<file path="config.mk">
export PLATFORM = ihp-sg13g2
export DESIGN_NAME = instr_loader
export DESIGN_NICKNAME = d
export VERILOG_FILES = /design/src/rtl/instr_loader_pkg.sv /design/src/rtl/instr_loader_byte_packer.sv /design/src/rtl/instr_loader.sv
export SDC_FILE = /design/constraint.sdc
export NUM_CORES = 1
export LEC_CHECK = 0
export BUFFER_PORTS_ARGS = -buffer_cell sg13g2_buf_2
export CAP_MARGIN = 25
export CORE_MARGIN = 25
export CORE_UTILIZATION = 60
export DETAILED_ROUTE_END_ITERATION = 6
export GPL_TIMING_DRIVEN = 0
export PLACE_DENSITY = 0.83
export SLEW_MARGIN = 10
export SYNTH_ARGS = -nofsm -noshare
export SYNTH_HDL_FRONTEND = slang
export SYNTH_SLANG_ARGS = --single-unit
</file>
<file path="constraint.sdc">
create_clock -name clk -period 2.6 [get_ports clk]
set_clock_uncertainty 0.15 [all_clocks]
set_input_delay 0.52 -clock clk [delete_from_list [all_inputs] [get_ports clk]]
set_output_delay 0.52 -clock clk [all_outputs]
set_load 0.05 [all_outputs]
</file>
<file path="src/rtl/instr_loader_pkg.sv">
// Shared constants, instruction encodings and loader state type.
package instr_loader_pkg;

  localparam logic RESET = 1'b0;

  localparam int unsigned BYTE_W = 8;
  localparam int unsigned WORD_W = 32;

  localparam logic [WORD_W-1:0] NOOP       = 32'h0000_0013;
  localparam logic [WORD_W-1:0] HALT_INSTR = 32'h0000_0063;

  typedef enum logic [2:0] {
    CLEAR,
    RECEIVE,
    DRAIN,
    HALT,
    DONE
  } loader_state_t;

endpackage

</file>
<file path="src/rtl/instr_loader_byte_packer.sv">
// Packs little-endian stream bytes into 32-bit words; word/valid are combinational
// so the loader can register the memory write on the same edge the byte is taken.
module byte_packer
  import instr_loader_pkg::*;
(
  input  logic              clk,
  input  logic              rst,
  input  logic              i_push,
  input  logic [BYTE_W-1:0] i_byte,
  input  logic              i_last,
  input  logic              i_flush,
  output logic              o_word_valid,
  output logic [WORD_W-1:0] o_word,
  output logic              o_partial
);

  logic [1:0]        r_idx;
  logic [WORD_W-1:0] r_word;
  logic [4:0]        w_shift;

  assign w_shift      = {r_idx, 3'b000};
  assign o_word       = r_word | (WORD_W'(i_byte) << w_shift);
  assign o_word_valid = i_push && ((r_idx == 2'd3) || i_last);
  assign o_partial    = o_word_valid && (r_idx != 2'd3);

  // Byte index and accumulated lower bytes; cleared whenever a word is emitted.
  always_ff @(posedge clk) begin
    if (rst == RESET || i_flush) begin
      r_idx  <= 2'd0;
      r_word <= '0;
    end else if (i_push) begin
      if (o_word_valid) begin
        r_idx  <= 2'd0;
        r_word <= '0;
      end else begin
        r_idx  <= r_idx + 2'd1;
        r_word <= o_word;
      end
    end
  end

endmodule

</file>
<file path="src/rtl/instr_loader.sv">
// Boot loader: clears imem to NOOP, loads a byte stream, writes a halt into the
// last word, then releases the core.
module instr_loader
  import instr_loader_pkg::*;
#(
  parameter int unsigned INSTR_ADDRESS_WIDTH = 5,
  parameter int unsigned CPU_DATA_WIDTH      = 32
) (
  input  logic                           clk,
  input  logic                           rst,
  input  logic                           s_valid,
  output logic                           s_ready,
  input  logic [BYTE_W-1:0]              s_data,
  input  logic                           s_last,
  output logic                           imem_we,
  output logic [INSTR_ADDRESS_WIDTH-1:0] imem_addr,
  output logic [CPU_DATA_WIDTH-1:0]      imem_wdata,
  output logic                           cpu_rst,
  output logic                           done,
  output logic                           err_overflow,
  output logic                           err_misaligned
);

  localparam logic [INSTR_ADDRESS_WIDTH-1:0] LAST_ADDR = '1;

  loader_state_t                  r_state;
  logic [INSTR_ADDRESS_WIDTH-1:0] r_waddr;

  logic              w_accept;
  logic              w_at_cap;
  logic              w_push;
  logic              w_flush;
  logic              w_word_valid;
  logic              w_partial;
  logic [WORD_W-1:0] w_word;

  assign w_accept = s_valid && s_ready;
  assign w_at_cap = (r_waddr == LAST_ADDR);
  assign w_push   = w_accept && (r_state == RECEIVE) && !w_at_cap;
  assign w_flush  = (r_state != RECEIVE);

  byte_packer u_packer (
    .clk          (clk),
    .rst          (rst),
    .i_push       (w_push),
    .i_byte       (s_data),
    .i_last       (s_last),
    .i_flush      (w_flush),
    .o_word_valid (w_word_valid),
    .o_word       (w_word),
    .o_partial    (w_partial)
  );

  // Loader FSM with registered memory port, handshake and status outputs.
  always_ff @(posedge clk) begin
    if (rst == RESET) begin
      r_state        <= CLEAR;
      r_waddr        <= '0;
      s_ready        <= 1'b0;
      imem_we        <= 1'b0;
      imem_addr      <= '0;
      imem_wdata     <= '0;
      cpu_rst        <= RESET;
      done           <= 1'b0;
      err_overflow   <= 1'b0;
      err_misaligned <= 1'b0;
    end else begin
      imem_we <= 1'b0;
      case (r_state)
        CLEAR: begin
          // r_waddr doubles as the clear counter and wraps back to 0 for loading
          imem_we    <= 1'b1;
          imem_addr  <= r_waddr;
          imem_wdata <= CPU_DATA_WIDTH'(NOOP);
          r_waddr    <= r_waddr + INSTR_ADDRESS_WIDTH'(1);
          if (w_at_cap) r_state <= RECEIVE;
        end
        RECEIVE: begin
          s_ready <= 1'b1;
          if (w_accept) begin
            if (w_at_cap) begin
              err_overflow <= 1'b1;
              if (s_last) begin
                imem_we    <= 1'b1;
                imem_addr  <= LAST_ADDR;
                imem_wdata <= CPU_DATA_WIDTH'(HALT_INSTR);
                s_ready    <= 1'b0;
                r_state    <= DONE;
              end else begin
                r_state <= DRAIN;
              end
            end else if (w_word_valid) begin
              imem_we    <= 1'b1;
              imem_addr  <= r_waddr;
              imem_wdata <= CPU_DATA_WIDTH'(w_word);
              r_waddr    <= r_waddr + INSTR_ADDRESS_WIDTH'(1);
              if (w_partial) err_misaligned <= 1'b1;
              if (s_last) begin
                s_ready <= 1'b0;
                r_state <= HALT;
              end
            end
          end
        end
        DRAIN: begin
          if (w_accept && s_last) begin
            imem_we    <= 1'b1;
            imem_addr  <= LAST_ADDR;
            imem_wdata <= CPU_DATA_WIDTH'(HALT_INSTR);
            s_ready    <= 1'b0;
            r_state    <= DONE;
          end
        end
        HALT: begin
          imem_we    <= 1'b1;
          imem_addr  <= LAST_ADDR;
          imem_wdata <= CPU_DATA_WIDTH'(HALT_INSTR);
          r_state    <= DONE;
        end
        DONE: begin
          done    <= 1'b1;
          cpu_rst <= ~RESET;
        end
        default: r_state <= CLEAR;
      endcase
    end
  end

endmodule

</file>
### Yosys cells after proc, flatten, opt, wreduce, memory -nomap -nowiden

Index checks and enable logic that the tools add are counted.
Widths: inputs -> output; s select.

* memories kept: 0
* register bits after elaboration: 84
* ROM bits: 0
* output and inout bits: 43
* bits of input ports: 12
* memory bits (writable): 0
* latch bits: 0

* bitwise operators: 4
* order comparisons: 0
* multipliers: 0
* shift operators: 1
* muxes and demuxes: 38
* $add $sub $neg: 2
* reductions and logical operators: 20
* divide/modulo/power cells: 0
* eq/ne operators: 16

Operator list (count)
* $mux 32: 6
* $pmux 32 s4: 1
* $mux 5: 8
* $or 32x32->32: 1
* $shl 8x5->32: 1
* $mux 3: 7
* $pmux 5 s4: 1
* $pmux 3 s5: 1
* $mux 1: 10
* $ne 2x2->1 const B: 5
* $pmux 5 s2: 1
* $reduce_and 5->1: 2
* $eq 3x2->1 const B: 2
* $logic_and 1x1->1: 6
* $ne 3x3->1 const B: 2
* $reduce_and 6->1: 1
* $add 5x1->5 const B: 1
* $eq 5x5->1 const B: 1
* $reduce_and 4->1: 1
* $reduce_bool 2->1: 2
* $reduce_bool 4->1: 1
* $eq 3x1->1 const B: 1
* $eq 3x3->1 const B: 1
* $logic_not 3->1: 1
* other kinds (14): 17

### Depth between registers and ports, before layout

Gate-level depths: netlist of the first run.

* depth in word-level cells: 8
* mapped depth: 8
* gate-level depth less buffers: 4

### Modules after synthesis

A second synthesis of the first run with hierarchy kept.

* cell total of the unflattened synthesis: 477
* area, all modules: 8248.2 um2

Modules (own cells, without submodules)
* instr_loader: area an instance 5098.4 um2, times used 1, cells each 309, seq. area each 2449.4 um2
* byte_packer: area an instance 3149.8 um2, times used 1, cells each 168, seq. area each 1665.6 um2

### Least setup slack after synthesis of the first run

Ideal clock, no wire load.

* path type: input port to flip-flop
* start: input port s_last
* end: register imem_wdata[4]
* stages: 8
* buffers on the path: 4
* setup slack: 1052 ps
* arrival: 1276 ps
* path through: buf_8 > nand3_1 > buf_4 > o21ai_1 > a22oi_1 > buf_8 > buf_16 > mux2_1

* word-level cells in the longest chain between the ends: 4
* elaborated cells on any way between the ends: 7

RTL lines
* start: declaration: RTL line instr_loader.sv:14 `input logic s_last,`
* $logic_or 1x1->1: RTL line instr_loader_byte_packer.sv:23 `assign o_word_valid = i_push && ((r_idx == 2'd3) || i_last);`
* $logic_and 1x1->1: RTL line instr_loader_byte_packer.sv:23
* $ne 3x2->1 (no line)
* $reduce_and 5->1 (no line) (*)
* end signal: assignment: RTL line instr_loader.sv:74 `imem_wdata <= CPU_DATA_WIDTH'(NOOP);`
* end signal: assignment: RTL line instr_loader.sv:86 `imem_wdata <= CPU_DATA_WIDTH'(HALT_INSTR);`
* end signal: assignment: RTL line instr_loader.sv:95 `imem_wdata <= CPU_DATA_WIDTH'(w_word);`
* end: declaration: RTL line instr_loader.sv:17 `output logic [CPU_DATA_WIDTH-1:0] imem_wdata,`

Mark *: on every way between the ends. The rest lies on a longest branch, timed or not.
A chain may end at the register's enable or synchronous reset.

### Worst setup path after layout of the first run

* start: register r_state[1]
* end: register u_packer.r_word[8]

* word-level cells in the longest chain between the ends: 5
* elaborated cells on any way between the ends: 7

RTL lines
* start: declaration: RTL line instr_loader.sv:26 `loader_state_t r_state;`
* start signal: assignment: RTL line instr_loader.sv:57 `r_state <= CLEAR;`
* start signal: assignment: RTL line instr_loader.sv:76 `if (w_at_cap) r_state <= RECEIVE;`
* start signal: assignment: RTL line instr_loader.sv:88 `r_state <= DONE;`
* $eq 3x1->1: RTL line instr_loader.sv:39 `assign w_push = w_accept && (r_state == RECEIVE) && !w_at_cap;`
* $logic_and 1x1->1 (2 in series): RTL line instr_loader.sv:39
* $logic_and 1x1->1: RTL line instr_loader_byte_packer.sv:23
* $mux 32: RTL line instr_loader_byte_packer.sv:32 `if (o_word_valid) begin`
* end signal: assignment: RTL line instr_loader_byte_packer.sv:37 `r_word <= o_word;`
* end: declaration: RTL line instr_loader_byte_packer.sv:18 `logic [WORD_W-1:0] r_word;`

Parallel ways exist; a longest one is shown, timed or not.

==> impl_metrics.yaml, run 1 <==
die:
  initial_core_util_pct: 61.47
  n_tap_cell: 0
  coreArea_um2: 13950
  die_h_um: 169.5
  die_w_um: 169.5
  rows: 31
  num_io_pins: 55
  dieArea_um2: 28750
placement:
  dpl_cell_area_um2: 9816
  place_congestion: 0.5147
  post-place-ws_ns: 0.4018
  port_buffers: 44
  dp_hpwl_mm: 12.98
cells_and_area:
  antenna_cells: 0
  syn_to_final_growth_pct: 19.80
  fin_area_um2: 10270
  nNetsFinal: 666
  drive_gt1_share_pct: 20.33
  nFillCells: 627
  mostFrequentLayoutCells: "dfrbpq_1, tiehi, a21oi_1"
clocking:
  cts_resized: 0
  clk_pin_slew_ns: 0.04
  cts_setup_buffers: 0
  tritoncts: "built"
  cts_buffers: 17
  holdBufCountCts: 0
  cts_max_path_buffers: 2
  htreeDepth: 4
  clk_latency_ns: 0.34
  root_buffer: "buf_4"
  numClockSinks: 84
timing:
  fanout_violations: 1
  finalCriticalPeriod_ns: 1.989
  maxSlewViolCount: 0
  tightest_slew_ns: 0.2787
  fmax_mhz: 502.8
  maxSlewHeadroom_pct: 88.88
  setup_ws_ns: 0.6110
  setup_violations: 0
  fin_setup_tns_ns: 0
  hold_violations: 0
  fin_crit_sh_pct: 76.50
  rsz0062_at_grt: "false"
grt:
  antenna_found_initial: 0
  grt_pass1_wl_mm: 26.40
  grt_pass1_vias: 3979
  grt_max_degree: 17
  grt_util_all_layers_pct: 8.108
  gr-total-overflow: 0
setup_path:
  cp.required_ns: 2.65
  crit_start: "r_state[1]$_SDFFE_PN0P_"
  end_kind: "flip-flop"
  start_kind: "flip-flop"
  rr_startpoint: "r_state[1]$_SDFFE_PN0P_"
  path_max_fanout: 8
  worstPathArrival_ns: 2.04
  critPathKind: "flip-flop to flip-flop"
yosys:
  synthesis.area_um2: 8575
  syn_area_per_cell_um2: 18.05
  yosysSeqAreaShare_pct: 47.99
  yosysWarnings: 1
  synth_cells: 475
  ys_types: 33
  ys_ff_latch: 84
drt:
  wl_per_cell_um: 25.40
  num_vias: 3840
  drc: 0
  routed_wirelength_mm: 16.87
  firstDrtPassIters: 4
  vias_per_cell: 5.783
  drtIter0Drc: 208
  ant_nets: 0
worst_hold_path:
  worstHoldStart: "err_overflow$_SDFFE_PN0P_"
  hold_path.class: "flip-flop to flip-flop"
pwr:
  combPwrFrac_pct: 2.8
  powerDensity_nw_per_um2: 259.2
  ir_worst_vdd_uv: 9220
  clkPwrFrac_pct: 31.2
  switching_share_pct: 15.46
  seq_power_share_pct: 66.0
  leakagePower_nw: 296.3
  switching_power_uw: 411.7
  p_int_mw: 2.251
status:
  status: "finished, violations left"
  violations: "max-fanout violations"
flow_run:
  drv_cap: 0
[metrics by stage]
step	cells	hold WS, ns	total power [mW]	util (%)
after global routing	664	0.1577	2.733	73.65
after floorplan	558	0.1150	1.827	-
after detailed placement	635	0.1270	1.848	70.37
after CTS	664	0.1379	2.670	73.65
after global placement	602	0.1235	1.844	68.65
final	664	0.1374	2.663	73.65
[synthesized netlist by cell type]
| cell type | number | share of area [%] |
|---|---|---|
| mux2_1 | 28 | 5.9 |
| inv_1 | 50 | 3.2 |
| or2_2 | 2 | 0.25 |
| nand2_1 | 5 | 0.42 |
| nand3_1 | 7 | 0.74 |
| buf_4 | 8 | 1.4 |
| inv_2 | 1 | 0.085 |
| nor4_1 | 3 | 0.38 |
| buf_2 | 6 | 0.63 |
| tiehi | 1 | 0.085 |
| nor2_2 | 3 | 0.38 |
| nor3_2 | 20 | 3.8 |
| o21ai_1 | 7 | 0.74 |
| and4_1 | 2 | 0.34 |
| a21oi_1 | 75 | 7.9 |
| xnor2_1 | 1 | 0.17 |
| nand2_2 | 3 | 0.38 |
| buf_1 | 16 | 1.4 |
| nand3b_1 | 1 | 0.15 |
| buf_8 | 19 | 5.2 |
| a221oi_1 | 12 | 2.0 |
| and3_1 | 1 | 0.15 |
| dfrbpq_1 | 84 | 48 |
| buf_16 | 5 | 2.6 |
| nor3_1 | 10 | 1.1 |
| nor2_1 | 13 | 1.1 |
| mux2_2 | 7 | 1.6 |
| a22oi_1 | 3 | 0.38 |
| nor2b_1 | 8 | 0.85 |
| and2_1 | 35 | 3.7 |
| nand4_1 | 35 | 4.4 |
| nand2b_1 | 3 | 0.32 |
| dlygate4sd2_1 | 1 | 0.17 |
[final cells by class]
type / instances / area (µm²) / area share, %
plain buffers: 55 / 976.1 / 9.502
clock buffers: 17 / 391.9 / 3.815
flip-flops and latches: 84 / 4115 / 40.06
clock inverters: 12 / 65.32 / 0.6358
repair buffers: 77 / 638.7 / 6.217
multi-input cells: 284 / 3197 / 31.12
tie cells: 84 / 609.6 / 5.934
inverters: 51 / 279.4 / 2.720
[worst paths after layout]
check | depth (start not counted) | slack [ns] | endpoint
worst max-delay path | 10 | 0.61 | u_packer.r_word[8]$_SDFFE_PP0P_
worst min-delay path | 2 | 0.14 | err_overflow$_SDFFE_PN0P_
worst max register to register | 10 | 0.61 | u_packer.r_word[8]$_SDFFE_PP0P_
worst min register to register | 2 | 0.14 | err_overflow$_SDFFE_PN0P_
[critical path, cell delays in order, from the launching register on]
cell	delay (ns)
dfrbpq_1	0.23
buf_16	0.10
buf_1	0.14
nor2_2	0.18
and2_1	0.15
buf_8	0.08
buf_1	0.20
buf_4	0.17
buf_1	0.18
nand4_1	0.17
a21oi_1	0.11
[per-layer routing]
metal	GRT usage [%]	wire [µm]	up-vias
Metal5	0	43	-
Metal4	0.09413	458	5
Metal3	13.30	7834	102
Metal2	19.74	8531	1751
Metal1	-	-	1982
[sequential cells by signal, summed over array words and instances (netlist names)]
name / count
u_packer.r_word: 32
err_misaligned: 1
u_packer.r_idx: 2
err_overflow: 1
s_ready: 1
imem_we: 1
r_state: 3
done: 1
imem_wdata: 32
imem_addr: 5
r_waddr: 5
[power by group through the flow]
| stage | logic (mW) | registers [mW] | clock network (mW) |
|---|---|---|---|
| after floorplan | 0.0419 | 1.79 | 0 |
| after global placement | 0.0678 | 1.78 | 0 |
| after detailed placement | 0.0711 | 1.78 | 0 |
| after CTS | 0.0715 | 1.76 | 0.841 |
| after global routing | 0.0830 | 1.76 | 0.894 |
| final | 0.0746 | 1.76 | 0.831 |
[logic make-up after synthesis]
| group | count (synthesis) | synth area share, % |
|---|---|---|
| AND/OR/NAND/NOR | 151 | 18.47 |
| buffers and inverters | 106 | 14.64 |
| AO/OA/AOI/OAI | 97 | 11.09 |
| flip-flops | 84 | 47.99 |
| multiplexers | 35 | 7.554 |
| XOR/XNOR | 1 | 0.1693 |
| other | 1 | 0.08464 |
No activity file was read; power rests on OpenSTA's default activity.
==> inputs of run 2 (changes only) <==
- CORE_UTILIZATION: 60 -> 53
- PLACE_DENSITY: 0.83 -> 0.78
- clock period: 2.6 -> 1.65 ns (I/O delays scaled with it)
==> run 2 against run 1 <==
Against the previous run:
- the flow still finishes with violations (max-fanout violations)
- design area is 2.0% higher
- global-route usage is 0.65 points lower
- via count is 0.57% higher
- routed wire length is 0.40% higher
- die area is 9.2% higher
- utilization is 7.3 points lower
- register-to-register slack worse by 0.57 ns
- fmax is 23% higher
- total power is 57% higher
- critical path type unchanged
- critical endpoint is now u_packer.r_word[11]$_SDFFE_PP0P_
- highest routed layer unchanged
==> impl_metrics.yaml, run 2 (synthesis gave the netlist of run 1 again) <==
drt:
  drtIter0Drc: 194
  drc: 0
  ant_nets: 0
  routed_wirelength_mm: 16.94
  vias_per_cell: 5.713
  num_vias: 3862
  wl_per_cell_um: 25.05
  firstDrtPassIters: 4
die:
  die_h_um: 177.2
  n_tap_cell: 0
  num_io_pins: 55
  die_w_um: 177.2
  rows: 33
  initial_core_util_pct: 54.25
  dieArea_um2: 31400
  coreArea_um2: 15810
setup_path:
  cp.required_ns: 1.71
  worstPathArrival_ns: 1.67
  cp_slowest_cell: "dfrbpq_2"
  cpPeakStageDelay_ns: 0.21
  critPathKind: "flip-flop to flip-flop"
  crit_chain: "buf_16 -> buf_2 -> nor2_2 -> buf_2 -> and2_1 -> buf_8 -> buf_8 -> buf_4 -> buf_4 -> nand4_1 -> a21oi_1"
  start_kind: "flip-flop"
  end_kind: "flip-flop"
  path_max_fanout: 8
timing:
  fanout_violations: 1
  tightest_slew_ns: 0.2637
  maxSlewViolCount: 0
  setup_violations: 0
  fmax_mhz: 620.8
  hold_slack_ns: 0.07403
  hold_violations: 0
  maxSlewHeadroom_pct: 89.48
  fin_setup_tns_ns: 0
  finalCriticalPeriod_ns: 1.611
  setup_ws_ns: 0.03911
  fin_crit_sh_pct: 97.63
clocking:
  htreeDepth: 4
  clk_pin_slew_ns: 0.03
  clk_latency_ns: 0.33
  root_buffer: "buf_4"
  numClockSinks: 84
  cts_buffers: 17
  tritoncts: "built"
  holdBufCountCts: 0
  cts_max_path_buffers: 2
cells_and_area:
  nFillCells: 759
  drive_gt1_share_pct: 23.37
  antenna_cells: 0
  mostFrequentLayoutCells: "tiehi, dfrbpq_1, a21oi_1"
  nNetsFinal: 678
  top_regs: "imem_wdata x32, u_packer.r_word x32"
  final_cells: 676
  syn_to_final_growth_pct: 22.26
  layout_commonest_cell: "tiehi"
  fin_area_um2: 10480
grt:
  grt_pass1_wl_mm: 26.45
  antenna_found_initial: 0
  grt_pass1_vias: 3998
  grt_max_degree: 17
  grt_util_all_layers_pct: 7.457
  gr-total-overflow: 0
status:
  violations: "max-fanout violations"
  status: "finished, violations left"
placement:
  dp_hpwl_mm: 13.05
  port_buffers: 44
  place_congestion: 0.5256
  post-place-ws_ns: -0.3388
  place_inst: 635
  dpl_cell_area_um2: 9816
pwr:
  seq_power_share_pct: 66.1
  leakagePower_nw: 404.8
  clkPwrFrac_pct: 31.1
  switching_share_pct: 15.36
  ir_worst_vdd_uv: 8703
  powerDensity_nw_per_um2: 399.9
  switching_power_uw: 643.8
  combPwrFrac_pct: 2.8
  p_int_mw: 3.548
flow_run:
  drv_cap: 0
worst_hold_path:
  hold_path.class: "primary input to flip-flop"
## run 2: cell types whose count changed in the layout (fill, tap and decap cells not counted), sizes merged
cell and change:
buf +12
## run 2: final timing paths
check	start	to	slack, ns	cells past startpoint
setup / recovery	r_state[1]$_SDFFE_PN0P_	u_packer.r_word[11]$_SDFFE_PP0P_	0.04	11
hold / removal	s_data[6]	u_packer.r_word[14]$_SDFFE_PP0P_	0.07	3
setup reg to reg	r_state[1]$_SDFFE_PN0P_	u_packer.r_word[11]$_SDFFE_PP0P_	0.04	11
hold reg to reg	u_packer.r_word[19]$_SDFFE_PP0P_	u_packer.r_word[19]$_SDFFE_PP0P_	0.14	2
## run 2: worst max-delay path, delay by kind of cell, from the launching register on
family	cells	cell delay (ns)
compound gates	1	0.10
buf+inv	7	0.68
flops	1	0.21
simple gates	3	0.34
## run 2: through the flow
step / power, mW / util (%)
global route: 4.316 / 66.32
detailed placement: 2.912 / 62.10
global placement: 2.907 / 60.58
finish: 4.192 / 66.32
CTS: 4.211 / 65.47
floorplan: 2.879 / -
## run 2: layout make-up
type	count	area (µm²)	share of cell area (%)
inverter	51	281.2	2.683
clock inverter	12	65.32	0.6231
timing repair buffer	89	838.3	7.996
tie	84	609.6	5.815
sequential	84	4124	39.34
multi-input combinational	284	3197	30.49
clock buffer	17	391.9	3.738
buffer	55	976.1	9.311
## run 2: what timing repair did
item                                    4_1_cts  5_1_grt
gates resized for setup                      17       14
endpoints found under the setup margin       55       59
setup buffers                                 4        8
pin swaps                                     4        8
## run 2: per-layer routing
metal / GRT usage [%] / share of wire, % / vias to the layer above / wire length [µm]
Metal2: 18.07 / 49 / 1731 / 8313
Metal5: 0.01128 / 0.077 / - / 13
Metal3: 12.17 / 46 / 114 / 7854
Metal1: - / - / 2015 / -
Metal4: 0.2295 / 4.4 / 2 / 753
## run 2: power by group through the flow
stage	Combinational, mW	Sequential [mW]	Clock, mW
after floorplan	0.0659	2.81	0
after global placement	0.108	2.80	0
after detailed placement	0.112	2.80	0
after CTS	0.112	2.77	1.33
after global routing	0.129	2.77	1.42
final	0.116	2.77	1.31
